[config.mk]
export PLATFORM = ihp-sg13g2
export DESIGN_NAME = if_fetch_ir
export DESIGN_NICKNAME = d
export VERILOG_FILES = /design/src/rtl/cpu_defs_pkg.sv /design/src/rtl/if_fetch_ir_pc_reg.sv /design/src/rtl/if_fetch_ir.sv
export SDC_FILE = /design/constraint.sdc
export NUM_CORES = 1
export LEC_CHECK = 0
export ABC_AREA = 0
export BUFFER_PORTS_ARGS = -buffer_cell sg13g2_buf_2
export CAP_MARGIN = 30
export CORE_MARGIN = 22
export CORE_UTILIZATION = 40
export DETAILED_ROUTE_END_ITERATION = 8
export GPL_TIMING_DRIVEN = 0
export HOLD_SLACK_MARGIN = 0.08
export PLACE_DENSITY = 0.76
export SYNTH_ARGS = -nofsm -noshare
export SYNTH_HDL_FRONTEND = slang
export SYNTH_SLANG_ARGS = --single-unit
[constraint.sdc]
create_clock -name clk -period 6.2 [get_ports clk]
set_clock_uncertainty 0.05 [all_clocks]
set_input_delay 0.31 -clock clk [delete_from_list [all_inputs] [get_ports clk]]
set_output_delay 0.31 -clock clk [all_outputs]
set_load 0.02 [all_outputs]
[src/rtl/cpu_defs_pkg.sv]
// Shared CPU definitions: fetch FSM encoding, word size and the NOP word.
package cpu_defs;

  typedef enum logic [1:0] {
    S_IDLE = 2'd0,
    S_REQ  = 2'd1,
    S_FULL = 2'd2
  } fetch_state_t;

  localparam logic [31:0] WORD_BYTES = 32'd4;
  localparam logic [31:0] NOP_WORD   = 32'h0000_0000;

  // Force an address onto a word boundary.
  function automatic logic [31:0] word_align(input logic [31:0] addr);
    return {addr[31:2], 2'b00};
  endfunction

endpackage

[src/rtl/if_fetch_ir_pc_reg.sv]
// Program counter with a pending-redirect slot.
// While a fetch is outstanding the PC must stay put (it is the fetch
// address), so a redirect is parked and applied when the fetch is accepted.
module pc_reg
  import cpu_defs::*;
#(
  parameter logic [31:0] RESET_PC = 32'h0000_0000
) (
  input  logic        clk,
  input  logic        rst,
  input  logic        in_req,
  input  logic        accept,
  input  logic        pc_wr,
  input  logic [31:0] pc_next,
  output logic [31:0] pc
);

  logic [31:0] pend_pc;
  logic        pend_valid;
  logic [31:0] pc_d;
  logic [31:0] pend_pc_d;
  logic        pend_valid_d;

  // Choose the next PC: a same-cycle redirect beats a parked one, which beats pc+4.
  always_comb begin
    pc_d         = pc;
    pend_pc_d    = pend_pc;
    pend_valid_d = pend_valid;
    if (accept) begin
      if (pc_wr) begin
        pc_d = word_align(pc_next);
      end else if (pend_valid) begin
        pc_d = pend_pc;
      end else begin
        pc_d = pc + WORD_BYTES;
      end
      pend_valid_d = 1'b0;
      pend_pc_d    = 32'h0000_0000;
    end else if (in_req) begin
      if (pc_wr) begin
        pend_pc_d    = word_align(pc_next);
        pend_valid_d = 1'b1;
      end
    end else if (pc_wr) begin
      pc_d = word_align(pc_next);
    end
  end

  // PC and pending-redirect registers.
  always_ff @(posedge clk or posedge rst) begin
    if (rst) begin
      pc         <= RESET_PC;
      pend_pc    <= 32'h0000_0000;
      pend_valid <= 1'b0;
    end else begin
      pc         <= pc_d;
      pend_pc    <= pend_pc_d;
      pend_valid <= pend_valid_d;
    end
  end

endmodule

[src/rtl/if_fetch_ir.sv]
// Instruction-fetch stage: fetch FSM, instruction register and memory timeout.
module if_fetch_ir
  import cpu_defs::*;
#(
  parameter logic [31:0] RESET_PC    = 32'h0000_0000,
  parameter int          TIMEOUT_CYC = 255
) (
  input  logic        clk,
  input  logic        rst,
  input  logic        fetch_start,
  input  logic        pc_wr,
  input  logic [31:0] pc_next,
  output logic        imem_req,
  output logic [31:0] imem_addr,
  input  logic        imem_ready,
  input  logic [31:0] imem_rdata,
  output logic [31:0] instr,
  output logic [31:0] instr_pc,
  output logic        instr_valid,
  input  logic        id_ack,
  output logic [31:0] pc,
  output logic        fetch_busy,
  output logic        fetch_err
);

  localparam logic [7:0] TO_LIMIT = 8'(TIMEOUT_CYC);

  fetch_state_t state;
  fetch_state_t state_d;
  logic         accept;
  logic         in_req;
  logic [7:0]   to_cnt;

  assign in_req     = (state == S_REQ);
  assign accept     = in_req && imem_ready;
  assign imem_req   = in_req;
  assign fetch_busy = in_req;
  assign imem_addr  = pc;

  pc_reg #(
    .RESET_PC(RESET_PC)
  ) u_pc_reg (
    .clk     (clk),
    .rst     (rst),
    .in_req  (in_req),
    .accept  (accept),
    .pc_wr   (pc_wr),
    .pc_next (pc_next),
    .pc      (pc)
  );

  // Fetch FSM state register.
  always_ff @(posedge clk or posedge rst) begin
    if (rst) begin
      state <= S_IDLE;
    end else begin
      state <= state_d;
    end
  end

  // Next state: a full IR only moves on when ID acknowledges it.
  always_comb begin
    state_d = state;
    unique case (state)
      S_IDLE: if (fetch_start) state_d = S_REQ;
      S_REQ:  if (imem_ready)  state_d = S_FULL;
      S_FULL: if (id_ack)      state_d = fetch_start ? S_REQ : S_IDLE;
      default: state_d = S_IDLE;
    endcase
  end

  // Instruction register: capture on acceptance, release on ID acknowledge.
  always_ff @(posedge clk or posedge rst) begin
    if (rst) begin
      instr       <= NOP_WORD;
      instr_pc    <= 32'h0000_0000;
      instr_valid <= 1'b0;
    end else if (accept) begin
      instr       <= imem_rdata;
      instr_pc    <= pc;
      instr_valid <= 1'b1;
    end else if (state == S_FULL && id_ack) begin
      instr_valid <= 1'b0;
    end
  end

  // Count stalled request cycles; raise a sticky error once the limit is hit.
  always_ff @(posedge clk or posedge rst) begin
    if (rst) begin
      to_cnt    <= 8'd0;
      fetch_err <= 1'b0;
    end else if (in_req && !imem_ready) begin
      if (to_cnt < TO_LIMIT) to_cnt <= to_cnt + 8'd1;
      if (to_cnt >= TO_LIMIT - 8'd1) fetch_err <= 1'b1;
    end else begin
      to_cnt <= 8'd0;
    end
  end

endmodule
# ---- After elaboration in Yosys (flattened, before gate mapping)
# Index checks and enable logic that the tools add are counted.
dict set report totals {
  regBits 141
  in_bits 70
  out_inout_bits 132
  elab_cells 51
}
dict set report classes {
  add_sub_neg 2
  n_lt_le_gt_ge 2
  n_eq_ne 7
  n_mux 19
  reduce_logical 12
}
# cell count
set ops {}
lappend ops {{two-way mux 32 bit} 7}
lappend ops {{adder 32 x 3 -> 32 bit (second input constant)} 1}
lappend ops {{two-way mux 8 bit} 2}
lappend ops {{adder 8 x 1 -> 8 bit (second input constant)} 1}
lappend ops {{>= comparator 8 bit (second input constant)} 1}
lappend ops {{< comparator 8 bit (second input constant)} 1}
lappend ops {{!= test 2 bit (second input constant)} 4}
lappend ops {{two-way mux 1 bit} 6}
lappend ops {{two-way mux 2 bit} 3}
lappend ops {{case mux 2 bit (3 select lines)} 1}
lappend ops {{AND reduction 2 bit} 3}
lappend ops {{nonzero test 2 bit} 3}
lappend ops {{logical AND 1 bit} 3}
lappend ops {{AND reduction 3 bit} 1}
lappend ops {{== test 2 x 1 -> 1 bit (second input constant)} 1}
lappend ops {{== test 2 bit (second input constant)} 1}
lappend ops {{logical NOT 2 bit} 1}
lappend ops {{!= test 2 x 1 -> 1 bit (second input constant)} 1}
lappend ops {{logical NOT 1 bit} 1}

# ---- Logic depth before layout (Yosys ltp)
# Gate-level depths: netlist (run 1).
dict set report depth {
  ltp_word 4
  mapped_depth 9
  depth_no_buf 6
}

# ---- Hierarchy
# A second synthesis (run 1) with hierarchy kept.
dict set report hier_totals {
  hier_cells 612
  area_unflattened_um2 11666.6
}
# mod instances cells_each area_each_um2 seq_area_each_um2
set modules_own_cells {}
lappend modules_own_cells {pc_reg 1 383 5978.5 2988.3}
lappend modules_own_cells {if_fetch_ir 1 229 5688.1 3723.1}

# ---- Worst setup path before layout (run 1)
# No wires, ideal clock.
dict set report synth_path {
  path_kind {flip-flop to flip-flop}
  from {register u_pc_reg.pc[3]}
  to {register u_pc_reg.pc[28]}
  setup_time_ps 122
  arrival_time_ps 1184
  required_ps 6028
  path_slack_ps 4844
  path_stages_with_launch 8
  n_path_buf 2
  synth_period_minus_slack_ps 1356
  path_cell_list {dfrbpq_1 buf_8 nand4_1 nor3_2 and4_1 buf_8 nand4_1 nand3_1}
}
dict set report synth_between {
  elab_chain_cells 4
}
# element line_no
set synth_lines {}
lappend synth_lines {{start, declared} if_fetch_ir_pc_reg.sv:15} ;# output logic [31:0] pc
lappend synth_lines {{start signal, assigned} if_fetch_ir_pc_reg.sv:56} ;# pc <= pc_d;
lappend synth_lines {{adder 32 x 3 -> 32 bit} if_fetch_ir_pc_reg.sv:35} ;# pc_d = pc + WORD_BYTES;
lappend synth_lines {{two-way mux 32 bit} if_fetch_ir_pc_reg.sv:32} ;# end else if (pend_valid) begin
lappend synth_lines {{two-way mux 32 bit} if_fetch_ir_pc_reg.sv:30} ;# if (pc_wr) begin
lappend synth_lines {{two-way mux 32 bit} if_fetch_ir_pc_reg.sv:29} ;# if (accept) begin
# Every way passes these cells.
# A chain may end at the register's enable or synchronous reset.

# ---- Worst setup path after layout (run 1)
dict set report layout_path {
  from {register u_pc_reg.pend_valid}
  to {register u_pc_reg.pc[14]}
}
dict set report layout_between {
  elab_chain_cells 3
}
# element line_no
set layout_lines {}
lappend layout_lines {{start, declared} if_fetch_ir_pc_reg.sv:19} ;# logic pend_valid;
lappend layout_lines {{start signal, assigned} if_fetch_ir_pc_reg.sv:58} ;# pend_valid <= pend_valid_d;
lappend layout_lines {{two-way mux 32 bit} if_fetch_ir_pc_reg.sv:32}
lappend layout_lines {{two-way mux 32 bit} if_fetch_ir_pc_reg.sv:30}
lappend layout_lines {{two-way mux 32 bit} if_fetch_ir_pc_reg.sv:29}
# Every way passes these cells.

==> results.toml, run 1 <==
[synth]
syn_avg_cell_area_sq_um = 18.34
synth-simple-area-share = 0.1363
synth_comb_area_leader = "simple AND/OR/NAND/NOR gates"
netlist_area_sq_um = 11670
synth_compound_gate_area_share = 0.1326
ys_seq_elements = 135
synth_warnings = 1
synth_top_cell_by_area = "dfrbpq_1"
synth_cells = 636
yosys.cell_types.count = 33
synth_mux_area_frac = 0.08244
synthFlopType = "dfrbpq_1"
yosysMostFrequentCell = "dfrbpq_1"
synth_commonest_cells = "dfrbpq_1 (135), buf_1 (62), nand2_1 (55)"
seq_area_frac_synth = 0.5669
synthXorXnorAreaFrac = 0.007466
synth_top_cell_area_share = 0.5669
synthTopCellsByArea = "dfrbpq_1 (57%), mux2_1 (8.2%), o21ai_1 (3.9%)"

[drt]
route.metal3.wl_um = 14460
dr.pass1.iters = 4
viasPerCell = 6.000
metal2Wirelength_um = 15560
wl_per_cell_um = 31.17
drc = 0
wl_um = 31110
drtIter0Drc = 354
routed-wl-metal4_um = 1095
antenna_left = 0
vias = 5988

[timing]
worst_pin_slew_ns = 0.3437
fmax_ghz = 0.5190
fin_crit_sh = 0.3107
setup_viol = 0
relSlewSlack = 0.8629
slew_viol_final = 0
finalHoldViolations = 0
setup_ws_ns = 4.273
rsz0062_at_grt = "no"
drv_fanout = 1
setup_tns_ns = 0
period_minus_slack_ns = 1.927

[cells_and_area]
seq_area_sq_um = 6613
fin_util = 0.5616
regMostFlops = "instr"
largest_register_ff_count = 32
layout-drive-gt1-share = 0.2635
syn2layout_area_growth_pct = 39.52
final_area_sq_um = 16280
num_antenna_cells = 0
fillers = 1541
multi_input_area_sq_um = 4186
fin_nets = 1063

[die]
die_x_um = 214.8
tapCellCount = 0
core.rowCount = 45
die_height_um = 214.8
die_area_sq_um = 46130
top_level_ports = 202
initial_utilization = 0.4025
core-area_sq_um = 28990

[global_route]
grt_pass1_vias = 6101
grtUsageTotal = 0.08954
grt_antenna_before_repair = 0
grt_max_degree = 17
gr-total-overflow = 0
grt_pass1_wl_um = 45620

[clocking]
clk_root_buffer_cell = "buf_8"
clk_latency_ns = 0.37
cts_buffers = 49
postCtsSetupBuffers = 0
cts_hold_buf = 49
cts.sinks = 135
cts_resized = 0
clk_pin_slew_ns = 0.03
cts_tree = "built"
clk_path_buf_depth = 3
cts_max_level = 5

[placement]
place_area_sq_um = 13840
gp_congestion = 0.5659
pre_cts_ws_ns = 4.293
dp_hpwl_um = 24040
io_buffers = 192

[power]
p_clk_frac = 0.265
peakVddDrop_uv = 3780
power_switching_mw = 1.146
power_frac_comb = 0.280
power.density_nw_per_um2 = 251.5
power.internal_mw = 2.946
leakagePower_nw = 926.1
pwr-share-seq = 0.455
sw_frac_of_total = 0.2800

[worst_setup_path]
crit_type = "flop to flop"
endpoint_kind = "flop"
crit_arrival_ns = 2.11
cp.required_ns = 6.38
cp_max_fo = 8
start_kind = "flop"

[outcome]
violations = "max-fanout violations"
status = "finished with violations"

[job]
maxCapViolations = 0

[worst_hold_path]
hp-class = "primary input to flop"
==> metrics by stage <==
| step | power [mW] | hold slack [ns] | cells |
|---|---|---|---|
| final | 4.093 | 0.09386 | 998 |
| after global routing | 4.273 | 0.08151 | 998 |
| after CTS | 4.101 | 0.08020 | 992 |
| after detailed placement | 2.989 | 0.2250 | 887 |
| after global placement | 2.950 | 0.2220 | 833 |
| after floorplan | 2.490 | 0.2118 | 641 |
==> power groups by stage <==
stage	clock (mW)	sequential, mW	combinational [mW]
finish	1.09	1.86	1.15
global route	1.14	1.90	1.23
CTS	1.09	1.86	1.15
detailed placement	0	1.87	1.12
global placement	0	1.87	1.08
floorplan	0	1.98	0.507
==> cell usage in the layout, fill, tap and decap left out, drive strengths merged <==
cell / n
a21oi: 30
inv: 45
buf: 374
dfrbpq: 135
and4: 6
or2: 4
and3: 5
nand2: 55
or4: 1
nand3: 18
a22oi: 37
nor3: 8
xor2: 3
tielo: 6
nor2b: 8
nor4: 4
o21ai: 50
or3: 3
nand3b: 2
a21o: 17
xnor2: 3
dlygate4sd3: 55
nand2b: 17
a221oi: 14
nand4: 15
nor2: 23
and2: 7
mux2: 53
==> kinds of logic after synthesis <==
group / after synthesis
buffers and inverters: 117
multiplexers: 53
AO/OA/AOI/OAI: 148
AND/OR/NAND/NOR: 176
flip-flops: 135
XOR/XNOR: 6
other: 1
==> worst max-delay path: stages, from the launching register on <==
cell and delay [ns]:
dfrbpq_1 0.17, buf_2 0.09, buf_1 0.16, inv_1 0.11, buf_1 0.21, nand3_1 0.28, buf_2 0.16, buf_1 0.18
nor4_1 0.20, a221oi_1 0.08, o21ai_1 0.10
==> path summary, 6_finish.rpt <==
kind / cells past startpoint / end / start / slack, ns
worst min register to register: 2 / instr_pc[28] / instr_pc[28] / 0.23
worst max-delay path: 10 / u_pc_reg.pc[14] / u_pc_reg.pend_valid / 4.27
worst max register to register: 10 / u_pc_reg.pc[14] / u_pc_reg.pend_valid / 4.27
worst min-delay path: 3 / u_pc_reg.pend_pc[23] / pc_next[23] / 0.09
max in group asynchronous: 6 / instr[11] / rst / 5.05
min in group asynchronous: 3 / u_pc_reg.pend_pc[29] / rst / 0.28
==> layout make-up <==
type	count	share of cell area
timing repair buffer	301	0.1863
inverter	38	0.01271
buffer	79	0.04013
clock buffer	49	0.09241
tie	6	0.002675
sequential	135	0.4063
multi-input combinational	383	0.2572
clock inverter	7	0.002341
==> metal layers <==
metal	up-vias	track usage
Metal1	3031	-
Metal2	2797	0.2216
Metal3	158	0.1441
Metal4	2	0.001470
Metal5	-	0
No activity file was read; power rests on OpenSTA's default activity.
==> inputs of run 2 (changes only) <==
==> constraint.sdc (replaced) <==
create_clock -name clk -period 1.85 [get_ports clk]
set_clock_uncertainty 0.05 [all_clocks]
set_input_delay 0.0925 -clock clk [delete_from_list [all_inputs] [get_ports clk]]
set_output_delay 0.0925 -clock clk [all_outputs]
set_load 0.02 [all_outputs]
==> results.toml, run 2 (synthesis gave the netlist of run 1 again) <==
[outcome]
status = "finished with violations"
violations = "max-fanout violations"

[drt]
viasPerCell = 6.066
metal2Wirelength_um = 16560
dr.pass1.iters = 5
vias = 6133
drc = 0
drtIter0Drc = 340
route.metal3.wl_um = 14240
antenna_left = 0
wl_per_cell_um = 32.05
routed-wl-metal4_um = 1595
wl_um = 32400
top_layer_used = "Metal4"

[power]
power_mw = 13.79
leakagePower_nw = 920.5
power.density_nw_per_um2 = 836.7
peakVddDrop_uv = 11510

[worst_setup_path]
start_kind = "flop"
crit_top_cell = "buf_2"
crit_arrival_ns = 1.90
endpoint_kind = "flop"
path_delay_family = "buffers and inverters"
cp_max_fo = 8
max_stage_delay_ns = 0.23
cp.required_ns = 2.04
crit_type = "flop to flop"
crit_slowest_cell = "nor4_1"
cp.depth = 10
crit_start = "u_pc_reg.pend_valid"
path_cells = "buf_2 -> buf_1 -> inv_1 -> buf_2 -> nand3_1 -> buf_2 -> buf_1 -> nor4_1 -> a221oi_1 -> o21ai_1"
r2r_start = "u_pc_reg.pend_valid"
worst-path-buf-inv = 6
ff2ff_path_depth = 10

[cells_and_area]
layout-drive-gt1-share = 0.2621
syn2layout_area_growth_pct = 41.29
fillers = 1513
fin_util = 0.5687
fin_nets = 1076
num_antenna_cells = 0
final_cell_mix = "buf_2 (206), dfrbpq_1 (135), buf_1 (116), dlygate4sd3_1 (67), nand2_1 (55)"
regMostFlops = "instr"
layout_commonest_cell = "buf_2"
largest_register_ff_count = 32

[die]
top_level_ports = 202
core-area_sq_um = 28990
core.rowCount = 45
initial_utilization = 0.4025
tapCellCount = 0
die_x_um = 214.8
die_area_sq_um = 46130
die_height_um = 214.8

[global_route]
grt_pass1_vias = 6326
grt_pass1_wl_um = 47690
gr-total-overflow = 0
grtUsageTotal = 0.09390
grt_antenna_before_repair = 0
grt_max_degree = 17

[timing]
relSlewSlack = 0.8518
worst_pin_slew_ns = 0.3716
rsz0062_at_grt = "no"
drv_fanout = 1
slew_viol_final = 0
setup_viol = 0
period_minus_slack_ns = 1.709
setup_tns_ns = 0
finalHoldViolations = 0
fmax_ghz = 0.5850
fin_crit_sh = 0.9240

[placement]
io_buffers = 192
gp_congestion = 0.5646
dp_hpwl_um = 24330

[worst_hold_path]
hp-class = "primary input to async pin"

[clocking]
clk_path_buf_depth = 3
cts_tree = "built"
cts_max_level = 5
cts_buffers = 49
clk_pin_slew_ns = 0.03
cts.sinks = 135
clk_latency_ns = 0.37
clk_root_buffer_cell = "buf_8"

[job]
maxCapViolations = 0
==> run 2: cell count changes in the layout (fill, tap and decap cells not counted), sizes merged <==
cell	delta
buf	+1
dlygate4sd3	+12
==> run 2: per-stage QoR <==
| step | setup WS [ns] | hold WS [ns] | cell area, sq um | instances |
|---|---|---|---|---|
| detailed placement | 0.05769 | 0.2169 | 13840 | 887 |
| finish | 0.1406 | 0.07467 | 16480 | 1011 |
| CTS | 0.08268 | 0.08264 | 16480 | 1011 |
| global placement | -0.2649 | 0.2158 | 13450 | 833 |
| global route | 0.02297 | 0.09327 | 16480 | 1011 |
| floorplan | 0.3205 | 0.1476 | 11700 | 641 |
==> run 2: timing repair <==
item	4_1_cts	5_1_grt
resized for setup	0	1
endpoints found under the setup margin	1	1
hold endpoints to repair	97	0
gates cloned	0	0
pin swaps	1	0
hold buffers	67	0
setup buffers	1	0
==> run 2: layout make-up <==
class	count	area (sq um)	share of cell area
sequential	135	6613	0.4012
inverter	38	208.7	0.01266
timing repair buffer	314	3237	0.1964
clock buffer	49	1504	0.09125
multi-input combinational	383	4186	0.2539
buffer	79	653.2	0.03963
tie	6	43.55	0.002642
clock inverter	7	38.10	0.002312
==> run 2: final timing paths <==
check | slack, ns | end
max in group asynchronous | 0.79 | instr[3]
min in group clk | 0.14 | u_pc_reg.pc[27]
max reg2reg | 0.14 | u_pc_reg.pc[14]
min | 0.07 | u_pc_reg.pend_pc[30]
max | 0.14 | u_pc_reg.pc[14]
min reg2reg | 0.23 | fetch_err
==> run 2: power breakdown <==
group	internal, mW	total (mW)	switching [mW]
logic	1.70	3.90	2.20
clock network	2.57	3.64	1.06
registers	5.63	6.25	0.624
total	9.90	13.8	3.89
==> run 2: worst reg2reg max path: cells and delay by family (launching register included) <==
family / cells / stage delay, ns
compound gates: 2 / 0.20
flops: 1 / 0.18
simple gates: 2 / 0.37
buf+inv: 6 / 0.78
==> run 2: layer usage <==
metal   vias to the layer above  global-route usage
Metal1                     3056                   -
Metal2                     2852              0.2385
Metal3                      225              0.1447
Metal4                        0            0.003626
Metal5                        -                   0
